$ cat config.mk
export PLATFORM = asap7
export DESIGN_NAME = bcd_addsub_serial
export DESIGN_NICKNAME = d
export VERILOG_FILES = /design/src/rtl/bcd_addsub_serial.sv
export SDC_FILE = /design/constraint.sdc
export NUM_CORES = 1
export LEC_CHECK = 0
export BUFFER_PORTS_ARGS = -buffer_cell BUFx4_ASAP7_75t_R
export CORE_MARGIN = 1
export CORE_UTILIZATION = 55
export CORNER = TC
export CTS_BUF_LIST = BUFx2_ASAP7_75t_R
export CTS_CLUSTER_DIAMETER = 25
export DETAILED_ROUTE_END_ITERATION = 12
export GPL_ROUTABILITY_DRIVEN = 0
export PLACE_DENSITY = 0.78
export SLEW_MARGIN = 20
export SYNTH_ARGS = -nofsm -noshare
export SYNTH_HDL_FRONTEND = slang
export SYNTH_SLANG_ARGS = --single-unit
$ cat constraint.sdc
# times in ps, capacitances in fF
create_clock -name CLOCK_50 -period 630 [get_ports CLOCK_50]
set_clock_uncertainty 5 [all_clocks]
set_input_delay 126 -clock CLOCK_50 [delete_from_list [all_inputs] [get_ports CLOCK_50]]
set_output_delay 126 -clock CLOCK_50 [all_outputs]
set_load 1 [all_outputs]
$ cat src/rtl/bcd_addsub_serial.sv
// ---------------------------------------------------------------------------
// bcd_addsub_serial
//
// Two-digit BCD adder/subtractor that processes one decimal digit per clock.
// An operation is accepted in IDLE. The ones digit is resolved in ONES and
// the tens digit, with the ones carry/borrow, in TENS. The result is then
// presented with a one-cycle done pulse in FINISH. If any captured operand
// digit is not a legal BCD digit, the arithmetic states are skipped and
// FINISH reports the operation as invalid.
//
// Ports
//   CLOCK_50            in   sole clock, rising-edge active
//   reset_n             in   asynchronous active-low reset
//   start               in   begin an operation (sampled only in IDLE)
//   operator            in   0 = A+B, 1 = A-B (captured with start)
//   a_bcd[7:0]          in   operand A, [7:4] tens digit, [3:0] ones digit
//   b_bcd[7:0]          in   operand B, same format as a_bcd
//   busy                out  high in every state except IDLE
//   done                out  high for the single FINISH cycle
//   result[7:0]         out  BCD result, [7:4] tens digit, [3:0] ones digit
//   overflow_underflow  out  carry (add) or borrow (subtract) out of tens
//   invalid             out  a captured operand digit was greater than 9
// ---------------------------------------------------------------------------
module bcd_addsub_serial (
  input  logic       CLOCK_50,
  input  logic       reset_n,
  input  logic       start,
  input  logic       operator,
  input  logic [7:0] a_bcd,
  input  logic [7:0] b_bcd,
  output logic       busy,
  output logic       done,
  output logic [7:0] result,
  output logic       overflow_underflow,
  output logic       invalid
);

  typedef enum logic [1:0] {
    IDLE   = 2'd0,
    ONES   = 2'd1,
    TENS   = 2'd2,
    FINISH = 2'd3
  } state_t;

  state_t     state_q, state_d;

  // Captured operation; frozen for the whole operation.
  logic [7:0] a_q, a_d;
  logic [7:0] b_q, b_d;
  logic       op_q, op_d;

  // Ones digit and its carry/borrow, held between ONES and TENS.
  logic [3:0] ones_q, ones_d;
  logic       cy_q, cy_d;

  // Visible result registers; written only on the edge that enters FINISH.
  logic [7:0] result_q, result_d;
  logic       ovf_q, ovf_d;
  logic       inv_q, inv_d;

  // {carry/borrow out, digit} for each digit position.
  logic [4:0] ones_res;
  logic [4:0] tens_res;
  logic       operands_ok;

  // One decimal digit of add or subtract with carry/borrow in.
  // The returned bit 4 is the carry/borrow out, and bits 3:0 are the
  // resulting BCD digit. For subtract, the 5-bit difference spans -10..9,
  // so bit 4 is the sign.
  function automatic logic [4:0] digit_step(input logic [3:0] x,
                                            input logic [3:0] y,
                                            input logic       cin,
                                            input logic       sub);
    logic [4:0] raw;
    logic [4:0] adj;
    if (!sub) begin
      raw = {1'b0, x} + {1'b0, y} + {4'd0, cin};
      if (raw > 5'd9) begin
        adj = raw - 5'd10;
        return {1'b1, adj[3:0]};
      end
      return {1'b0, raw[3:0]};
    end else begin
      raw = {1'b0, x} - {1'b0, y} - {4'd0, cin};
      if (raw[4]) begin
        adj = raw + 5'd10;
        return {1'b1, adj[3:0]};
      end
      return {1'b0, raw[3:0]};
    end
  endfunction

  function automatic logic digit_ok(input logic [3:0] d);
    return (d <= 4'd9);
  endfunction

  assign operands_ok = digit_ok(a_bcd[7:4]) && digit_ok(a_bcd[3:0]) &&
                       digit_ok(b_bcd[7:4]) && digit_ok(b_bcd[3:0]);

  assign ones_res = digit_step(a_q[3:0], b_q[3:0], 1'b0, op_q);
  assign tens_res = digit_step(a_q[7:4], b_q[7:4], cy_q, op_q);

  // Next-state and datapath update.
  always_comb begin
    state_d  = state_q;
    a_d      = a_q;
    b_d      = b_q;
    op_d     = op_q;
    ones_d   = ones_q;
    cy_d     = cy_q;
    result_d = result_q;
    ovf_d    = ovf_q;
    inv_d    = inv_q;

    case (state_q)
      IDLE: begin
        if (start) begin
          a_d  = a_bcd;
          b_d  = b_bcd;
          op_d = operator;
          if (operands_ok) begin
            state_d = ONES;
          end else begin
            // Bad operand: go straight to FINISH with the invalid result.
            state_d  = FINISH;
            result_d = 8'h00;
            ovf_d    = 1'b0;
            inv_d    = 1'b1;
          end
        end
      end

      ONES: begin
        ones_d  = ones_res[3:0];
        cy_d    = ones_res[4];
        state_d = TENS;
      end

      TENS: begin
        result_d = {tens_res[3:0], ones_q};
        ovf_d    = tens_res[4];
        inv_d    = 1'b0;
        state_d  = FINISH;
      end

      FINISH: begin
        state_d = IDLE;
      end

      default: begin
        state_d = IDLE;
      end
    endcase
  end

  always_ff @(posedge CLOCK_50 or negedge reset_n) begin
    if (!reset_n) begin
      state_q  <= IDLE;
      a_q      <= 8'h00;
      b_q      <= 8'h00;
      op_q     <= 1'b0;
      ones_q   <= 4'h0;
      cy_q     <= 1'b0;
      result_q <= 8'h00;
      ovf_q    <= 1'b0;
      inv_q    <= 1'b0;
    end else begin
      state_q  <= state_d;
      a_q      <= a_d;
      b_q      <= b_d;
      op_q     <= op_d;
      ones_q   <= ones_d;
      cy_q     <= cy_d;
      result_q <= result_d;
      ovf_q    <= ovf_d;
      inv_q    <= inv_d;
    end
  end

  assign busy               = (state_q != IDLE);
  assign done               = (state_q == FINISH);
  assign result             = result_q;
  assign overflow_underflow = ovf_q;
  assign invalid            = inv_q;

endmodule

---- After elaboration in Yosys (flattened, before gate mapping) ----
Index checks and enable logic that the tools add are counted.
storage, ports and cells
  bits of input ports ..................... 20
  output and inout port bits .............. 12
  word-level logic and storage cells ...... 68
  bits in registers ....................... 34
cells by class
  mux-type cells .......................... 30
  eq/ne operators ......................... 5
  order comparisons ....................... 6
  reduce and logical (&&, ||, !) cells .... 8
  $add $sub $neg .......................... 10
operator list
  cell                                                                              count
  5-bit 2-to-1 mux                                                                  10
  4-bit <= comparator (second input constant)                                       4
  8-bit 2-to-1 mux                                                                  2
  8-bit one-hot mux with 2 select lines                                             1
  1-bit 2-to-1 mux                                                                  12
  4-bit by 4-bit adder with 5-bit output                                            2
  5-bit by 4-bit greater-than comparator with 1-bit output (second input constant)  2
  4-bit by 4-bit subtractor with 5-bit output                                       2
  4-bit adder (second input constant)                                               2
  2-bit one-hot mux with 4 select lines                                             1
  4-bit subtractor (second input constant)                                          2
  5-bit by 1-bit adder with 5-bit output                                            1
  5-bit by 1-bit subtractor with 5-bit output                                       1
  2-bit == test (second input constant)                                             2
  2-bit 2-to-1 mux                                                                  2
  2-bit inequality test (second input constant)                                     2
  1-bit one-hot mux with 2 select lines                                             2
  2-bit nonzero test                                                                2
  1-bit logical AND                                                                 3
  3-bit AND reduction                                                               1
  2-bit by 1-bit == test with 1-bit output (second input constant)                  1
  2-bit logical NOT                                                                 1
  2-bit AND reduction                                                               1

---- Longest topological paths before layout ----
Gate-level depths: netlist (run 1).
  word-level depth ........................ 8
  depth in mapped cells ................... 11
  gate-level depth less buffers ........... 11

---- Least setup slack after synthesis (run 1) ----
No wires, ideal clock.
  path kind ............................... flip-flop to flip-flop
  start ................................... reg b_q[4]
  end ..................................... reg result_q[5] (netlist: result[5])
  stages on the path, launching flop included .. 11
  data required time ...................... 616.6 ps
  slack ................................... 244.5 ps
  arrival time ............................ 372.2 ps
  cells stage by stage .................... DFFASRHQNx1 > INVx1 > FAx1 > MAJx2 > MAJx2 > FAx1 > INVx1 > OAI21x1 > AO221x1 > OA211x2 > AO21x2
between the ends
  word-level cells in the longest chain between the ends .. 8
ends and longest elaborated chain
  element                                                   line  source
  start, declared                                           49    logic [7:0] b_q, b_d;
  start signal, assigned                                    160   b_q <= 8'h00;
  start signal, assigned                                    170   b_q <= b_d;
  4-bit by 4-bit adder with 5-bit output                    77    raw = {1'b0, x} + {1'b0, y} + {4'd0, cin};
  5-bit by 1-bit adder with 5-bit output                    77
  5-bit by 4-bit greater-than comparator with 1-bit output  78    if (raw > 5'd9) begin
  1-bit 2-to-1 mux                                          78
  1-bit 2-to-1 mux                                          76    if (!sub) begin
  5-bit 2-to-1 mux                                          82    return {1'b0, raw[3:0]};
  5-bit 2-to-1 mux *                                        76
  8-bit one-hot mux with 2 select lines *                   115   case (state_q)
  end signal, assigned                                      174   result_q <= result_d;
  end, declared                                             57    logic [7:0] result_q, result_d;
Mark *: on every way between the ends. The rest lies on a longest branch, timed or not. The select of a mux whose other input is x is not followed.
A chain may end at the register's enable or synchronous reset.

---- Final worst setup path (run 1) ----
  start ................................... reg a_q[4]
  end ..................................... reg result_q[5] (netlist: result[5])
between the ends
  word-level cells in the longest chain between the ends .. 8
ends and longest elaborated chain
  element                                                   line  source
  start, declared                                           48    logic [7:0] a_q, a_d;
  start signal, assigned                                    159   a_q <= 8'h00;
  start signal, assigned                                    169   a_q <= a_d;
  4-bit by 4-bit adder with 5-bit output                    77
  5-bit by 1-bit adder with 5-bit output                    77
  5-bit by 4-bit greater-than comparator with 1-bit output  78
  1-bit 2-to-1 mux                                          78
  1-bit 2-to-1 mux                                          76
  5-bit 2-to-1 mux                                          82
  5-bit 2-to-1 mux *                                        76
  8-bit one-hot mux with 2 select lines *                   115
Marked as above.

==> results of run 1 <==
==> cells by family (layout without fill, tap and decap cells) <==
group	after synthesis	after routing
flip-flops	34	34
AND/OR/NAND/NOR	52	52
other	1	34
buffers and inverters	46	79
AO/OA/AOI/OAI	55	55
adder cells (fa/ha/maj)	15	15
XOR/XNOR	12	12
==> Yosys cell counts <==
| master | count |
|---|---|
| INVx1 | 38 |
| DFFASRHQNx1 | 34 |
| AO21x1 | 23 |
| NOR2x1 | 19 |
| NAND2x1 | 14 |
| FAx1 | 11 |
| OA21x2 | 11 |
| AND3x1 | 8 |
| BUFx2 | 6 |
| XNOR2x2 | 6 |
| AND2x2 | 5 |
| OAI22x1 | 5 |
| MAJx2 | 4 |
| OA211x2 | 4 |
| AO32x1 | 3 |
| AOI21x1 | 3 |
| XNOR2x1 | 3 |
| XOR2x2 | 3 |
| AO221x1 | 2 |
| OAI21x1 | 2 |
| OR2x2 | 2 |
| OR3x1 | 2 |
| AO21x2 | 1 |
| AO22x1 | 1 |
| BUFx3 | 1 |
| INVx2 | 1 |
| NOR3x1 | 1 |
| OR5x1 | 1 |
| TIEHIx1 | 1 |
==> stage by stage <==
stage / hold WS, ps / util
4_1_cts: 51.2 / 0.680
2_1_floorplan: 50.3 / -
6_report: 50.8 / 0.680
3_3_place_gp: 52.1 / 0.669
3_5_place_dp: 52.6 / 0.669
5_1_grt: 52.0 / 0.680
==> state kept, by name (all words and copies together), names as in the netlist <==
signal,count
result,8
cy_q,1
invalid,1
ones_q,4
state_q,2
a_q,8
op_q,1
overflow_underflow,1
b_q,8
==> area by class of cell <==
type | count | area [um2] | share of cell area
tie cells | 34 | 1.49 | 0.0405
flip-flops and latches | 34 | 12.9 | 0.351
well taps | 54 | 1.57 | 0.0429
clock buffers | 7 | 0.510 | 0.0139
multi-input cells | 134 | 15.2 | 0.414
inverters | 39 | 1.72 | 0.0469
repair buffers | 32 | 3.25 | 0.0886
clock inverters | 1 | 0.0729 | 0.00199
==> critical path, stage by stage (launching register included) <==
cell and delay, ps:
DFFASRHQNx1 81, INVx1 25, FAx1 27, MAJx2 35
MAJx2 30, FAx1 64, INVx1 30, OAI21x1 14
AO221x1 31, OA211x2 35, AO21x2 25
==> routing by layer <==
layer	track usage	up-vias	share of wire
M1	-	759	-
M2	0.148	1030	0.38
M3	0.132	103	0.48
M4	0.0326	14	0.11
M5	0.0258	0	0.025
M6	0	0	0
M7	0	-	0
==> final timing paths <==
kind                       startpoint        end  cells after the start
hold / removal              result[2]  result[2]                      1
hold reg to reg             result[2]  result[2]                      1
min in group asynchronous     reset_n     a_q[0]                      1
setup reg to reg               a_q[4]  result[5]                     10
setup / recovery               a_q[4]  result[5]                     10
max in group asynchronous     reset_n    invalid                      1
==> layout by cell type (no fill, tap or decap), types with 4 or more instances in the layout <==
master | netlist | final
OA211x2 | 4 | 4
AND3x1 | 8 | 8
BUFx2 | 6 | 7
TIEHIx1 | 1 | 34
XNOR2x2 | 6 | 6
AO21x1 | 23 | 23
NOR2x1 | 19 | 19
BUFx4 | 0 | 31
MAJx2 | 4 | 4
FAx1 | 11 | 11
NAND2x1 | 14 | 14
OAI22x1 | 5 | 5
OA21x2 | 11 | 11
INVx1 | 38 | 38
DFFASRHQNx1 | 34 | 34
AND2x2 | 5 | 5
==> impl_results.md, run 1 <==
* Worst-path fanout max at 3
* CTS tree: done
* Ant. Diodes at 0
* Max_slew headroom at 0.598
* Worst EP required at 672 ps
* Netlist cell types at 29
* CTS max path bufs at 2
* Critical path arrival at 450 ps
* Mapped Cells at 215
* Hold Fails Final Rpt at 0
* Non-Filler Instances at 335
* TNS Setup at 0 ps
* Clock-pin slew on the worst setup and hold paths at 31 ps
* Antenna-violating nets left at 0
* Num Clock Sinks at 34
* Die Wd at 9.43 um
* 1st-iter DRT viols at 38
* Core area at 53.9 um2
* Depth of the CTS H-tree at 2
* Syn avg cell area at 0.141 um2
* Crit path kind: flip-flop to flip-flop
* RSZ-0062 raised after global routing: no
* Cell taking the most area after synthesis: DFFASRHQNx1
* Tcrit/Tclk final at 0.648
* Fill cell count at 295
* Status: complete, no violations
* I/O pins at 32
* Yosys Warn Count at 1
* Largest net degree at the start of global routing at 35
* DP HPWL at 362 um
* Post-synthesis compound-gate area fraction at 0.191
* Worst Tran Pin Value at 129 ps
* CTS root buffer: BUFx2
* Via/cell ratio at 5.69
* Final Cell Area at 36.7 um2
* Initial Utilization at 0.563
* Pins Over Slew Limit at 0
* Area growth syn-to-layout at 20.8%
* FF+latch count, synth at 34
* Die height at 9.43 um
* Sequential share of the synthesized area at 0.425
* Crit start category: flip-flop
* DP Worst Slack at 229 ps
* Post-synthesis adder-cell area fraction at 0.0913
* Initial DRT Pass Iterations at 4
* Final worst setup slack at 222 ps
* CTS resizes at 0
* Post-synth top area share at 0.425
* Post-route minimum period at 408 ps
* Postcts setup bufs at 0
* Area contributors post-synth: DFFASRHQNx1 (42%), FAx1 (7.4%), AO21x1 (6.6%), INVx1 (5.5%), NOR2x1 (5.5%)
* # rows at 27
* M4 wire len at 51 um
* Vias in the first global route at 1,866
* Gr usage total at 0.0688
* Setup slack, reg-to-reg at 222 ps
* XOR/XNOR Fraction of Synth Area at 0.0648
* Post-synthesis simple-gate area fraction at 0.153
* M2 Wirelength at 168 um
* Layout cell share with drive strength beyond 1 at 0.274
* DP Cell Count at 327
* Cell Area, Synth at 30.4 um2
* Routed WL at 445 um
* Worst-skew pair later-pin latency at 51 ps
* Port Buf Inserts at 31
* Hold Path Class: flip-flop to flip-flop
* Crit end category: flip-flop
* Num CTS Buffers at 5
* DRC violation count after routing at 0
* DP Area at 36.1 um2
* Global-route wire length before repair at 784 um
* Largest family of logic cells by synthesized area: compound AO/OA/AOI/OAI gates
* Grt ovf at 0
* Die area at 88.9 um2
* M3 wire length at 215 um
* Final setup viols at 0
* Max Cap Viol at 0
* Nets at 311
* Vias at 1,906
* WL per Instance at 1.33 um
* Post-CTS Hold Buffers at 0
* Fmax at 2450 MHz
Power of run 1 is not shown: default switching activity piles up to over one toggle a cycle in this logic, so the estimate is an artifact.
==> inputs of run 2 (changes only) <==
--- a/config.mk
+++ b/config.mk
@@ -7,13 +7,13 @@
 export LEC_CHECK = 0
 export BUFFER_PORTS_ARGS = -buffer_cell BUFx4_ASAP7_75t_R
 export CORE_MARGIN = 1
-export CORE_UTILIZATION = 55
+export CORE_UTILIZATION = 54
 export CORNER = TC
 export CTS_BUF_LIST = BUFx2_ASAP7_75t_R
 export CTS_CLUSTER_DIAMETER = 25
 export DETAILED_ROUTE_END_ITERATION = 12
 export GPL_ROUTABILITY_DRIVEN = 0
-export PLACE_DENSITY = 0.78
+export PLACE_DENSITY = 0.8
 export SLEW_MARGIN = 20
 export SYNTH_ARGS = -nofsm -noshare
 export SYNTH_HDL_FRONTEND = slang
==> constraint.sdc (replaced) <==
# times in ps, capacitances in fF
create_clock -name CLOCK_50 -period 340 [get_ports CLOCK_50]
set_clock_uncertainty 5 [all_clocks]
set_input_delay 68 -clock CLOCK_50 [delete_from_list [all_inputs] [get_ports CLOCK_50]]
set_output_delay 68 -clock CLOCK_50 [all_outputs]
set_load 1 [all_outputs]
==> run 2 against run 1 <==
Net effect: maximum frequency is 10% higher; worst hold slack got worse by 32 ps; the flow now finishes with violations (negative setup slack); cell count up 11%; critical endpoint is now ones_q[1]; register-to-register slack got worse by 250 ps; count of clock-buffer cells in the layout decreased by 2; routed wire length rose by 11%; cell area up 9.0%; first-iteration DRC count shrank 13%; sequential share of layout area decreased by 2.9 points; sequential cell count did not move; highest routed layer unchanged.
==> impl_results.md, run 2 (synthesis results as in run 1) <==
* M3 wire length at 253 um (+18%)
* CTS tree: done
* Worst-skew pair later-pin latency at 51 ps (about the same)
* Worst-path fanout max at 3 (unchanged)
* WL per Instance at 1.33 um (about the same)
* Global-route wire length before repair at 849 um (+8.3%)
* Num Clock Sinks at 34 (unchanged)
* M4 wire len at 56 um (+9.8%)
* Reg area at 12.9 um2 (unchanged)
* Layout cell share with drive strength beyond 1 at 0.368 (+0.0939)
* Max stage delay on crit path at 67 ps (-14 ps)
* Crit-path slowest cell: DFFASRHQNx1
* Most common cell after layout, fill and taps aside: BUFx3
* Via/cell ratio at 5.54 (-2.7%)
* R2r endpoint: ones_q[1]
* Max Cap Viol at 0 (unchanged)
* Hold Path Class: input pin to asynchronous set/reset pin
* Area growth syn-to-layout at 31.7%
* Core area at 54.3 um2 (+0.73%)
* CP delay by family, top: adder cells
* Ant. Diodes at 0 (unchanged)
* Final setup viols at 7 (+7)
* DP Area at 39.1 um2 (+8.2%)
* Critical path arrival at 404 ps (-46 ps)
* DP Cell Count at 360 (+10%)
* Clock-pin slew on the worst setup and hold paths at 31 ps (about the same)
* Hold Fails Final Rpt at 0 (unchanged)
* Status: finished, violations left
* Violated checks: negative setup slack
* Depth of the CTS H-tree at 2 (unchanged)
* Crit end category: flip-flop
* Antenna-violating nets left at 0 (unchanged)
* Initial Utilization at 0.559 (-0.00408)
* Vias in the first global route at 2,038 (+9.2%)
* WP buf/inv at 3 (+1)
* M2 Wirelength at 176 um (+4.8%)
* Fill cell count at 298 (+1.0%)
* Worst EP required at 374 ps (-298 ps)
* Crit start category: flip-flop
* Nets at 348 (+12%)
* Most frequent cells in the layout: BUFx3 (37), INVx1 (35), DFFASRHQNx1 (34), TIEHIx1 (34), BUFx4 (31)
* Routed WL at 494 um (+11%)
* Final worst setup slack at -30.2 ps (-252 ps)
* Max_slew headroom at 0.745 (+0.146)
* Crit path kind: flip-flop to flip-flop
* CTS root buffer: BUFx2
* Grt ovf at 0 (unchanged)
* Critical path cell sequence: OR2x2, FAx1, FAx1, INVx1, FAx1, INVx1, BUFx3, AOI21x1, XNOR2x2, AO21x1, OA21x2
* Die height at 9.50 um (+0.72%)
* Setup slack, reg-to-reg at -30 ps (-252 ps)
* Launch point of the worst path: b_q[0]
* Worst reg-to-reg path cell count at 11 (+1)
* Area occupied by multi-input gates at 15.2 um2 (unchanged)
* CTS max path bufs at 2 (unchanged)
* Tcrit/Tclk final at 1.09 (+0.441)
* Pins Over Slew Limit at 0 (unchanged)
* Fmax at 2700 MHz (+10%)
* Num CTS Buffers at 5 (unchanged)
* Die Wd at 9.50 um (+0.72%)
* Worst Tran Pin Value at 81.6 ps (-46.9 ps)
* Final Cell Area at 40.0 um2 (+9.0%)
* Gr usage total at 0.0738 (+0.00502)
* Final hold slack at 19.1 ps (-31.7 ps)
* RSZ-0062 raised after global routing: yes
* 1st-iter DRT viols at 33 (-13%)
* Initial DRT Pass Iterations at 3 (-1)
* R2r startpoint: b_q[0]
* DP Worst Slack at -36.5 ps (-265 ps)
* Vias at 2,060 (+8.1%)
* Most frequent CP cell: FAx1
* Port Buf Inserts at 31 (unchanged)
* Non-Filler Instances at 372 (+11%)
* Largest net degree at the start of global routing at 35 (unchanged)
* # rows at 27 (unchanged)
* I/O pins at 32 (unchanged)
* DRC violation count after routing at 0 (unchanged)
* Die area at 90.2 um2 (+1.4%)
* DP HPWL at 408 um (+13%)
* Post-route minimum period at 370 ps (-38.2 ps)
[run 2: worst max path at each step]
| stage | to | slack [ps] | cells after the start |
|---|---|---|---|
| 3_5_place_dp | result[5] | -36 | 10 |
| 3_3_place_gp | result[5] | -28 | 10 |
| 6_report | ones_q[1] | -30 | 11 |
| 2_1_floorplan | result[5] | -44 | 10 |
| 5_1_grt | ones_q[1] | -42 | 11 |
| 4_1_cts | ones_q[1] | -32 | 11 |
[run 2: stage by stage]
stage	utilization	TNS, ps
after CTS	0.733	-177
after floorplan	-	-212
after global placement	0.719	-151
after detailed placement	0.719	-188
final	0.736	-151
after global routing	0.736	-241
[run 2: per-layer routing]
layer | part of all wire | up-vias | global-route usage
M7 | 0 | - | 0
M6 | 0 | 0 | 0
M5 | 0.016 | 0 | 0.0230
M4 | 0.11 | 11 | 0.0322
M3 | 0.51 | 86 | 0.154
M2 | 0.36 | 1132 | 0.150
M1 | - | 831 | -
[run 2: area by class of cell]
class	instances	share of cell area
timing repair buffer	69	0.164
inverter	39	0.0441
tap	54	0.0394
multi-input combinational	134	0.380
clock buffer	5	0.00912
clock inverter	3	0.00438
sequential	34	0.322
tie	34	0.0372
[run 2: what timing repair did]
item / 4_1_cts / 5_1_grt
setup endpoints to repair: 8 / 7
setup buffers: 2 / 2
hold buffers: 0 / 0
pin swaps: 10 / 2
gates resized for setup: 2 / 0
Power of run 2 is left out for the same reason.
